==> config.mk <==
export PLATFORM = ihp-sg13g2
export DESIGN_NAME = ram_32x8_loader
export DESIGN_NICKNAME = d
export VERILOG_FILES = /design/src/rtl/ram_loader_pkg.sv /design/src/rtl/loader_addr_gen.sv /design/src/rtl/ram_32x8_loader.sv
export SDC_FILE = /design/constraint.sdc
export NUM_CORES = 1
export LEC_CHECK = 0
export ABC_AREA = 1
export ABC_CLOCK_PERIOD_IN_PS = 1800
export BUFFER_PORTS_ARGS = -buffer_cell sg13g2_buf_4
export CORE_ASPECT_RATIO = 0.7
export CORE_MARGIN = 17
export CORE_UTILIZATION = 30
export DETAILED_ROUTE_END_ITERATION = 6
export MAX_ROUTING_LAYER = Metal4
export SLEW_MARGIN = 10
export SYNTH_ARGS = -nofsm -noshare
export SYNTH_HDL_FRONTEND = slang
export SYNTH_SLANG_ARGS = --single-unit
export TNS_END_PERCENT = 10
==> constraint.sdc <==
create_clock -name clk -period 1.8 [get_ports clk]
set_input_delay 0.36 -clock clk [delete_from_list [all_inputs] [get_ports clk]]
set_output_delay 0.36 -clock clk [all_outputs]
set_load 0.02 [all_outputs]
==> src/rtl/ram_loader_pkg.sv <==
// Shared widths, length limit and FSM states for the 32x8 RAM loader.
package ram_loader_pkg;
  localparam int unsigned ADDR_W  = 5;
  localparam int unsigned DATA_W  = 8;
  localparam int unsigned DEPTH   = 2 ** ADDR_W;
  localparam int unsigned MAX_LEN = DEPTH;
  localparam int unsigned LEN_W   = ADDR_W + 1;

  typedef enum logic [2:0] {
    S_IDLE,
    S_WRITE,
    S_DRAIN,
    S_VERIFY,
    S_DONE
  } state_t;
endpackage

==> src/rtl/loader_addr_gen.sv <==
// Wrap-around RAM address counter with a remaining-count; serves both the write walk and the verify walk.
module loader_addr_gen
  import ram_loader_pkg::*;
(
  input  logic              clk,
  input  logic              rst,
  input  logic              load,
  input  logic              inc,
  input  logic [ADDR_W-1:0] base,
  input  logic [LEN_W-1:0]  count,
  output logic [ADDR_W-1:0] addr,
  output logic [ADDR_W-1:0] next_addr,
  output logic [LEN_W-1:0]  remaining,
  output logic              last
);
  // 5-bit arithmetic gives the 31 -> 0 wrap for free
  assign next_addr = addr + ADDR_W'(1);
  assign last      = (remaining == LEN_W'(1));

  always_ff @(posedge clk or posedge rst) begin
    if (rst) begin
      addr      <= '0;
      remaining <= '0;
    end else if (load) begin
      addr      <= base;
      remaining <= count;
    end else if (inc && remaining != '0) begin
      addr      <= next_addr;
      remaining <= remaining - LEN_W'(1);
    end
  end
endmodule

==> src/rtl/ram_32x8_loader.sv <==
// Streams bytes from a valid/ready source into a 32x8 RAM at consecutive, wrapping addresses.
// Define LOADER_VERIFY_EN to add a read-back pass that compares XOR checksums of written and read data.
module ram_32x8_loader
  import ram_loader_pkg::*;
(
  input  logic              clk,
  input  logic              rst,
  input  logic              start,
  input  logic [ADDR_W-1:0] base_addr,
  input  logic [LEN_W-1:0]  length,
  input  logic [DATA_W-1:0] din,
  input  logic              din_valid,
  output logic              din_ready,
  output logic [ADDR_W-1:0] mem_addr,
  output logic [DATA_W-1:0] mem_wdata,
  output logic              mem_we,
  output logic              mem_re,
  input  logic [DATA_W-1:0] mem_rdata,
  output logic              busy,
  output logic              done,
  output logic              error
);
  state_t            state;
  logic [DATA_W-1:0] wchk;
  logic              accept;
  logic              ag_load, ag_inc, ag_last;
  logic [ADDR_W-1:0] ag_base, ag_addr, ag_next_addr;
  logic [LEN_W-1:0]  ag_count, ag_remaining;

`ifdef LOADER_VERIFY_EN
  logic [DATA_W-1:0] rchk, rchk_next;
  logic [ADDR_W-1:0] base_q;
  logic [LEN_W-1:0]  len_q;

  assign rchk_next = rchk ^ mem_rdata;
`else
  logic unused_bits;

  assign mem_re      = 1'b0;
  assign unused_bits = ^{mem_rdata, wchk};
`endif

  assign accept = din_valid && din_ready && (ag_remaining != '0);

  loader_addr_gen u_addr_gen (
    .clk       (clk),
    .rst       (rst),
    .load      (ag_load),
    .inc       (ag_inc),
    .base      (ag_base),
    .count     (ag_count),
    .addr      (ag_addr),
    .next_addr (ag_next_addr),
    .remaining (ag_remaining),
    .last      (ag_last)
  );

  always_comb begin
    ag_load  = 1'b0;
    ag_inc   = 1'b0;
    ag_base  = base_addr;
    ag_count = length;
    case (state)
      S_IDLE, S_DONE: ag_load = start;
      S_WRITE:        ag_inc  = accept;
`ifdef LOADER_VERIFY_EN
      // Counter is reloaded in DRAIN so the verify walk starts at base again
      S_DRAIN: begin
        ag_load  = 1'b1;
        ag_base  = base_q;
        ag_count = len_q;
      end
      S_VERIFY:       ag_inc  = 1'b1;
`endif
      default: ;
    endcase
  end

  always_ff @(posedge clk or posedge rst) begin
    if (rst) begin
      state     <= S_IDLE;
      din_ready <= 1'b0;
      mem_addr  <= '0;
      mem_wdata <= '0;
      mem_we    <= 1'b0;
      busy      <= 1'b0;
      done      <= 1'b0;
      error     <= 1'b0;
      wchk      <= '0;
`ifdef LOADER_VERIFY_EN
      mem_re    <= 1'b0;
      rchk      <= '0;
      base_q    <= '0;
      len_q     <= '0;
`endif
    end else begin
      mem_we <= 1'b0;
      case (state)
        S_IDLE, S_DONE: begin
          if (start) begin
            done  <= 1'b0;
            error <= 1'b0;
            wchk  <= '0;
`ifdef LOADER_VERIFY_EN
            rchk   <= '0;
            base_q <= base_addr;
            len_q  <= length;
`endif
            if (length > LEN_W'(MAX_LEN)) begin
              state <= S_DONE;
              done  <= 1'b1;
              error <= 1'b1;
            end else if (length == '0) begin
              state <= S_DONE;
              done  <= 1'b1;
            end else begin
              state     <= S_WRITE;
              busy      <= 1'b1;
              din_ready <= 1'b1;
            end
          end
        end
        S_WRITE: begin
          if (accept) begin
            mem_we    <= 1'b1;
            mem_addr  <= ag_addr;
            mem_wdata <= din;
            wchk      <= wchk ^ din;
            if (ag_last) begin
              din_ready <= 1'b0;
              state     <= S_DRAIN;
            end
          end
        end
        S_DRAIN: begin
`ifdef LOADER_VERIFY_EN
          state    <= S_VERIFY;
          mem_re   <= 1'b1;
          mem_addr <= base_q;
`else
          state <= S_DONE;
          busy  <= 1'b0;
          done  <= 1'b1;
`endif
        end
`ifdef LOADER_VERIFY_EN
        S_VERIFY: begin
          rchk <= rchk_next;
          if (ag_last) begin
            mem_re <= 1'b0;
            state  <= S_DONE;
            busy   <= 1'b0;
            done   <= 1'b1;
            error  <= (rchk_next != wchk);
          end else begin
            mem_addr <= ag_next_addr;
          end
        end
`endif
        default: state <= S_IDLE;
      endcase
    end
  end
endmodule

==> impl_metrics.csv, run 1 <==
group,metric,value,unit
pwr,clkPwrFrac,12.6,%
floorplan,core,0.00930,mm2
floorplan,fp.dieW,151,um
sta,tightest_slew,280,ps
global_routing,antenna_found_initial,0,
synth,synth_cells,181,
sta,skew,2.55,ps
finish,finalInstanceArea,0.00360,mm2
sta,fmax,827,MHz
pwr,p_per_area,761,mW/mm2
critical_path,cp.required,1910,ps
routing,drt_iter0_drc,55,
pwr,power_frac_comb,32.2,%
status,outcome,"completed",
place,preCtsSetupSlack,432,ps
routing,route.vias.total,1329,
floorplan,nWellTaps,0,
synth,ys_ff_latch,32,
critical_path,rr_worst_depth,5,
critical_path,crit_path_end_kind,"flop",
hold_path,hold_depth,2,
critical_path,cp.arrival,1310,ps
pwr,switchingPower,758,uW
sta,period_share,67.1,%
cts,htree_levels,3,
pwr,vdd_drop_max,5.55,mV
synth,syn_area_per_cell,16.0,um2
place,numPortBuffers,40,
synth,synth_warnings,1,
global_routing,grt_use_total,6.35,%
place,post-dp-hpwl,4220,um
cts,cts_inserted_buffers,9,
routing,ant_nets,0,
critical_path,reg2reg_to,"mem_wdata[4]",
floorplan,io_pins,50,
finish,drive_gt1_share,22.9,%
global_routing,grt_overflow,0,
routing,firstDrtPassIters,4,
cts,ctsLongestPathBuffers,2,
sta,drv_fanout,0,
place,placed_area,0.00347,mm2
critical_path,worstSetupPathType,"reg2reg",
sta,fin_crit,1210,ps
critical_path,start_kind,"flop",
finish,syn_to_final_growth,24.4,%
synth,syn-num-nets,212,
floorplan,die_h,116,um
cts,holdBufCountCts,0,
sta,slew_headroom,88.8,%
sta,hold_viol,0,
critical_path,r2r_start,"u_addr_gen.remaining[0]",
place,gp_congestion,0.620,
routing,drt-total-wl,5310,um
pwr,seqPwrFrac,55.2,%
hold_path,hp-start,"mem_addr[0]",
global_routing,grt_pass1_vias,1474,
routing,wl_per_cell,22.5,um
finish,n_antenna_cell,0,
cts,clock-sinks,32,
floorplan,dieArea,0.0176,mm2
routing,drc_errors,0,
finish,final_cell_mix,"49 x buf_4, 41 x nand2_1, 32 x dfrbpq_1",
pwr,netSwitchingFraction,27.6,%
sta,tns,0,ps
synth,seq_area_frac_synth,54.1,%
finish,final_common_cell,"buf_4",
sta,rsz0062_at_grt,"no",
cts,insertion_delay,220,ps
critical_path,rrSetupSlack,590,ps
critical_path,crit_fanout,8,
synth,synthesis.area,0.00290,mm2
hold_path,hold_end,"mem_addr[0]",
sta,drv_slew,0,
floorplan,start_util,31.1,%
floorplan,rows,21,
sta,final-setup-viol-count,0,
cts,cts_setup_buffers,0,
hold_path,hp-class,"reg2reg",
finish,finish.net_count,269,
pwr,leakage,0.375,uW
cts,clk_pin_slew,40,ps
cts,cts_tree,"built",
cts,clockRootBuffer,"buf_4",
pwr,p_int,1980,uW
global_routing,grt_pass1_wl,8700,um
cts,cts-resized-gates,0,
global_routing,grt_max_degree,9,
routing,viasPerCell,5.63,
flow_run,drv_cap,0,
synth,synth_cell_types,24,
sta,setup_ws,591,ps
==> registers in the layout, summed over array words and instances (netlist names) <==
signal and count:
busy 1, din_ready 1, done 1, error 1, mem_addr 5, mem_wdata 8, mem_we 1, state 3
u_addr_gen.addr 5, u_addr_gen.remaining 6
==> metrics by stage <==
step	utilization, %	power [uW]	std cells	hold WS (ps)
after CTS	38.7	2770	236	301
after global placement	37.3	2400	227	283
after floorplan	-	2090	181	281
after detailed placement	37.3	2410	227	288
after global routing	38.7	2930	236	305
final	38.7	2740	236	297
==> final cells by class <==
type | instances | area [um2]
Fill cell | 593 | 5700
Inverter | 20 | 116
Clock buffer | 9 | 131
Multi-Input combinational cell | 122 | 1110
Tie cell | 1 | 7.26
Timing Repair Buffer | 52 | 668
Sequential cell | 32 | 1570
==> critical path, cell delays in order, from the launching register on <==
cell and delay (ps):
dfrbpq_1 230, nor3_2 170, nand2_1 100, nand3_1 130, buf_1 230, mux2_1 210
==> cells in the mapped netlist, drive strengths merged <==
cell	count	area share [%]
a21oi	11	3.4
o21ai	16	5.0
nor3	9	3.3
inv	20	4.0
nand3	12	3.8
xor2	1	0.50
and2	1	0.31
nand4	2	0.75
a21o	1	0.44
buf	6	3.2
mux2	8	5.0
nor2b	4	1.3
nand2b	3	0.94
dfrbpq	32	54
nand2	42	11
tielo	1	0.25
nor2	12	3.0
==> how the worst max path moves through the flow <==
stage	from	to	depth (start not counted)	slack, ps
2_1_floorplan	rst	busy	1	680
3_3_place_gp	din_valid	mem_wdata[5]	6	470
3_5_place_dp	din_valid	u_addr_gen.remaining[3]	8	430
4_1_cts	state[0]	u_addr_gen.remaining[3]	7	570
5_1_grt	state[0]	u_addr_gen.remaining[3]	7	410
6_report	u_addr_gen.remaining[0]	mem_wdata[4]	5	590
==> power by group through the flow <==
stage | combinational, uW | clock, uW | sequential, uW
after global routing | 997 | 389 | 1540
after detailed placement | 889 | 0 | 1520
after global placement | 882 | 0 | 1520
final | 883 | 345 | 1510
after floorplan | 501 | 0 | 1590
after CTS | 897 | 357 | 1510
==> routing by layer <==
metal / part of all wire (%) / vias up / track usage (%) / wire length (um)
Metal5: 0 / - / - / 0
Metal4: 1.6 / 0 / 0.0782 / 83
Metal2: 44 / 588 / 9.35 / 2340
Metal1: - / 724 / - / -
Metal3: 54 / 17 / 8.80 / 2880
==> kinds of logic after synthesis <==
logic type                after synthesis  synth area share, %
muxes                                   8                 5.01
xor gates and xnor gates                1                0.501
buffers and inverters                  26                 7.21
AOI/OAI and AO/OA                      28                 8.90
DFF                                    32                 54.1
and+or+nand+nor                        85                 24.0
other                                   1                0.251
(Power assumes the default switching activity.)
==> inputs of run 2 (changes only) <==
- ABC_CLOCK_PERIOD_IN_PS: 1800 -> 1000
- clock period: 1.8 -> 1 ns (I/O delays scaled with it)
==> run 2 against run 1 <==
- clock skew is 0.85 ps higher
- final area is 9.3% higher
- first-iteration DRC count is 5.5% lower
- critical path depth is 2 higher
- register-to-register slack worse by 580 ps
- global-route usage hardly changed
- sequential cell count stayed put
- sequential power is 77% higher
- cell count is 11% higher
- clock power is 76% higher
- core utilization is 3.6 points higher
- hold slack worse by 120 ps
- highest routed layer unchanged
==> impl_metrics.csv, run 2 (same netlist as run 1, synthesis figures left out) <==
group,metric,value,unit
critical_path,worstSetupPathType,"reg2reg",
pwr,p_per_area,1330,mW/mm2
global_routing,grt_overflow,0,
routing,ant_nets,0,
finish,top_register,"mem_wdata",
critical_path,cp.required,1090,ps
status,outcome,"completed",
hold_path,hp-class,"in2reg",
sta,fin_crit,984,ps
sta,drv_fanout,0,
floorplan,start_util,31.1,%
finish,final_common_cell,"buf_4",
floorplan,io_pins,50,
place,preCtsSetupSlack,-39.0,ps
routing,drc_errors,0,
hold_path,hold_end,"mem_wdata[7]",
finish,final_cells,262,
sta,period_share,98.4,%
routing,route.vias.total,1383,
sta,skew,3.40,ps
sta,slew_headroom,92.1,%
routing,viasPerCell,5.28,
global_routing,grt_pass1_wl,8840,um
cts,cts_inserted_buffers,9,
floorplan,nWellTaps,0,
critical_path,start_kind,"flop",
floorplan,dieArea,0.0176,mm2
place,gp_congestion,0.620,
floorplan,core,0.00930,mm2
floorplan,fp.dieW,151,um
place,placed_cells,246,
routing,drt_iter0_drc,52,
pwr,vdd_drop_max,30.2,mV
routing,firstDrtPassIters,4,
critical_path,crit_family,"buffers and inverters",
cts,clk_pin_slew,40,ps
critical_path,crit_fanout,4,
global_routing,grt_use_total,6.37,%
flow_run,drv_cap,0,
cts,clock-sinks,32,
cts,holdBufCountCts,0,
routing,drt-total-wl,5730,um
critical_path,crit_path_end_kind,"flop",
pwr,leakage,0.360,uW
critical_path,rrSetupSlack,20,ps
hold_path,hp-start,"din[7]",
hold_path,hold_depth,2,
cts,cts_tree,"built",
cts,insertion_delay,220,ps
finish,final_cell_mix,"55 x buf_4, 39 x nand2_1, 31 x dfrbpq_1",
critical_path,r2r_start,"state[0]",
place,post-dp-hpwl,4570,um
global_routing,grt_pass1_vias,1489,
critical_path,cp_num_buf_inv,2,
sta,tns,0,ps
floorplan,rows,21,
sta,tightest_slew,199,ps
finish,drive_gt1_share,30.5,%
critical_path,slowest_delay,190,ps
sta,fmax,1020,MHz
finish,syn_to_final_growth,36.0,%
global_routing,grt_max_degree,9,
critical_path,cp.arrival,1080,ps
floorplan,die_h,116,um
sta,rsz0062_at_grt,"yes",
sta,drv_slew,0,
routing,wl_per_cell,21.9,um
critical_path,crit_cells,7,
finish,finalInstanceArea,0.00394,mm2
critical_path,path_cells,"buf_2 > nor3_2 > buf_2 > nor2_1 > o21ai_1 > o21ai_1 > a21oi_1",
finish,finish.net_count,295,
sta,setup_ws,16.1,ps
critical_path,crit_start,"state[0]",
finish,top_regs,"mem_wdata (8), u_addr_gen.remaining (6)",
cts,clockRootBuffer,"buf_4",
place,placed_area,0.00366,mm2
global_routing,antenna_found_initial,0,
place,numPortBuffers,40,
finish,largest_reg_flops,8,
sta,hold_viol,0,
finish,n_antenna_cell,0,
cts,ctsLongestPathBuffers,2,
critical_path,reg2reg_to,"u_addr_gen.remaining[2]",
critical_path,rr_worst_depth,7,
cts,htree_levels,3,
critical_path,crit_slowest_cell,"nor3_2",
sta,final-setup-viol-count,0,
## run 2: worst register-to-register path: stages (launching register included)
cell	delay [ps]
dfrbpq_1	180
buf_2	90
nor3_2	190
buf_2	150
nor2_1	40
o21ai_1	50
o21ai_1	60
a21oi_1	90
## run 2: per-layer routing
metal,GRT usage [%],wire length [um],vias up
Metal1,-,-,777
Metal2,9.87,2690,594
Metal3,8.51,2990,12
Metal4,0,49,0
Metal5,-,0,-
## run 2: stage by stage
stage                     util, %  power [uW]  hold slack (ps)
after floorplan                 -        3760              281
after global placement       39.3        4460              283
after detailed placement     39.3        4500              284
after CTS                    41.1        5160              170
after global routing         42.3        5550              150
final                        42.3        5220              175
## run 2: layout make-up
class / instances / area [um2]
clock buffers: 9 / 131
multi-input cells: 122 / 1150
flip-flops and latches: 32 / 1570
inverters: 20 / 116
fillers: 580 / 5360
repair buffers: 78 / 963
tie cells: 1 / 7.26
## run 2: power breakdown
part	switching (uW)	internal, uW
registers	204	2480
logic	956	976
clock network	280	328
total	1440	3780
## run 2: how the worst max path moves through the flow
stage                              endpoint  slack, ps
global placement               mem_wdata[5]        -10
floorplan                              busy         40
CTS                                   error          6
global route             u_addr_gen.addr[3]        -50
finish              u_addr_gen.remaining[2]         20
detailed placement             mem_wdata[0]        -40
## run 2: repair_timing
action,in CTS,in global routing
pin swaps,3,5
cloned,0,0
setup endpoints to repair,22,28
gates resized for setup,3,15
setup buffers,2,5
==> inputs of run 3 (changes only) <==
- CELL_PAD_IN_SITES_DETAIL_PLACEMENT: default -> 0
- CELL_PAD_IN_SITES_GLOBAL_PLACEMENT: default -> 1
- CORE_ASPECT_RATIO: 0.7 -> 1.2
- PLACE_DENSITY_LB_ADDON: default -> 0.1
==> run 3 against run 2 <==
- core utilization is 1.4 points higher
- global-route usage rose by 1.1 points
- via count decreased by 0.43%
- setup slack better by 9.4 ps
- largest power group unchanged
- largest cell class unchanged
==> impl_metrics.csv, run 3 (same netlist as run 1, synthesis figures left out) <==
group,metric,value,unit
routing,wl_metal4,3,um
floorplan,io_pins,50,
critical_path,crit_slowest_cell,"dfrbpq_2",
hold_path,hp-start,"din[0]",
routing,viasPerCell,5.24,
routing,firstDrtPassIters,4,
finish,finish.net_count,296,
floorplan,core,0.00911,mm2
critical_path,crit_path_end_kind,"flop",
critical_path,worstSetupPathType,"reg2reg",
critical_path,start_kind,"flop",
critical_path,cp_num_buf_inv,2,
place,post-dp-hpwl,4830,um
place,gp_congestion,0.600,
cts,cts_tree,"built",
routing,route.metal3.wl,2620,um
finish,final_common_cell,"buf_4",
finish,final_cells,263,
pwr,p_per_area,1340,mW/mm2
routing,wl_metal2,3570,um
critical_path,crit_fanout,7,
place,placed_cells,248,
cts,holdBufCountCts,0,
cts,clock-sinks,32,
sta,fin_crit,975,ps
critical_path,cp.required,1100,ps
global_routing,grt_max_degree,9,
sta,rsz0062_at_grt,"yes",
pwr,leakage,0.345,uW
sta,tightest_slew,205,ps
finish,n_antenna_cell,0,
floorplan,rows,27,
global_routing,grt_pass1_vias,1542,
pwr,clkPwrFrac,11.7,%
sta,fmax,1030,MHz
routing,drt-total-wl,6200,um
floorplan,dieArea,0.0175,mm2
sta,skew,4.85,ps
pwr,p_int,3830,uW
global_routing,grt_pass1_wl,9940,um
routing,routed.top_layer,"Metal4",
cts,htree_levels,3,
sta,drv_slew,0,
finish,final_cell_mix,"54 x buf_4, 38 x nand2_1, 28 x dfrbpq_1",
hold_path,hp-class,"in2reg",
global_routing,grt_use_total,7.51,%
routing,drt_iter0_drc,112,
pwr,finalPower,5340,uW
pwr,netSwitchingFraction,28.1,%
routing,route.vias.total,1377,
status,outcome,"completed",
pwr,vdd_drop_max,14.2,mV
critical_path,r2r_start,"u_addr_gen.remaining[4]",
critical_path,slowest_delay,190,ps
critical_path,crit_family,"simple AND/OR/NAND/NOR gates",
finish,largest_reg_flops,8,
cts,clockRootBuffer,"buf_4",
routing,ant_nets,0,
global_routing,grt_overflow,0,
floorplan,fp.dieW,124,um
cts,insertion_delay,220,ps
sta,period_share,97.5,%
routing,wl_per_cell,23.6,um
routing,drc_errors,0,
cts,cts_inserted_buffers,9,
finish,syn_to_final_growth,37.6,%
critical_path,path_cells,"nor3_2 > nand2_2 > nand3_1 > buf_4 > nand2_2 > buf_4 > nor2_1 > a21oi_1",
global_routing,antenna_found_initial,0,
pwr,power_frac_comb,37.5,%
place,numPortBuffers,40,
sta,tns,0,ps
cts,ctsLongestPathBuffers,2,
pwr,switchingPower,1500,uW
flow_run,drv_cap,0,
finish,drive_gt1_share,31.6,%
floorplan,die_h,142,um
sta,hold_viol,0,
sta,slew_headroom,91.8,%
pwr,seqPwrFrac,50.8,%
finish,top_register,"mem_wdata",
critical_path,crit_start,"u_addr_gen.remaining[4]",
finish,top_regs,"mem_wdata (8), u_addr_gen.remaining (6)",
sta,drv_fanout,0,
cts,clk_pin_slew,40,ps
critical_path,cp.arrival,1080,ps
floorplan,start_util,31.8,%
floorplan,nWellTaps,0,
sta,final-setup-viol-count,0,
-- run 3: cell types whose count changed in the layout (fill, tap and decap cells not counted), moves of 2 or more --
cell | before | now
dfrbpq_1 | 31 | 28
buf_2 | 8 | 6
buf_1 | 21 | 24
dfrbpq_2 | 1 | 4
-- run 3: through the flow --
stage	setup WS [ps]	cell area, um2	hold slack [ps]	util (%)
final	25.5	3980	169	43.7
after global routing	-17.3	3980	150	43.7
after CTS	5.30	3890	160	42.7
after detailed placement	-55.8	3700	287	40.6
after global placement	-25.5	3700	282	40.6
after floorplan	38.1	2900	281	-
-- run 3: final timing paths --
| kind | end | slack [ps] | cells past startpoint |
|---|---|---|---|
| setup / recovery | u_addr_gen.remaining[2] | 30 | 8 |
| hold / removal | mem_wdata[0] | 170 | 2 |
| setup reg to reg | u_addr_gen.remaining[2] | 30 | 8 |
| hold reg to reg | mem_addr[2] | 300 | 2 |
| max in group asynchronous | u_addr_gen.remaining[1] | 480 | 3 |
| min in group asynchronous | u_addr_gen.remaining[5] | 290 | 2 |
-- run 3: metal layers --
metal / GRT usage [%] / vias up
Metal3: 7.64 / 2
Metal1: - / 776
Metal5: - / -
Metal2: 14.8 / 599
Metal4: 0 / 0
-- run 3: power by group through the flow --
stage	Combinational, uW	Sequential [uW]	Clock (uW)
after floorplan	902	2850	0
after global placement	1850	2690	0
after detailed placement	1870	2710	0
after CTS	1920	2700	646
after global routing	2230	2760	703
final	2000	2710	625
-- run 3: what timing repair did --
action                     4_1_cts  5_1_grt
pin swaps                        3        6
setup endpoints to repair       21       23
setup buffers                    5        2
gates resized for setup          4       20
-- run 3: layout make-up --
type	count	area (um2)
fill	579	5130
sequential	32	1570
multi-input combinational	122	1160
timing repair buffer	79	998
clock buffer	9	131
inverter	20	118
tie	1	7.26
-- run 3: worst register-to-register path, stage by stage (launching register included) --
cell and delay (ps):
dfrbpq_2 190, nor3_2 120, nand2_2 70, nand3_1 60
buf_4 110, nand2_2 80, buf_4 110, nor2_1 70
a21oi_1 40
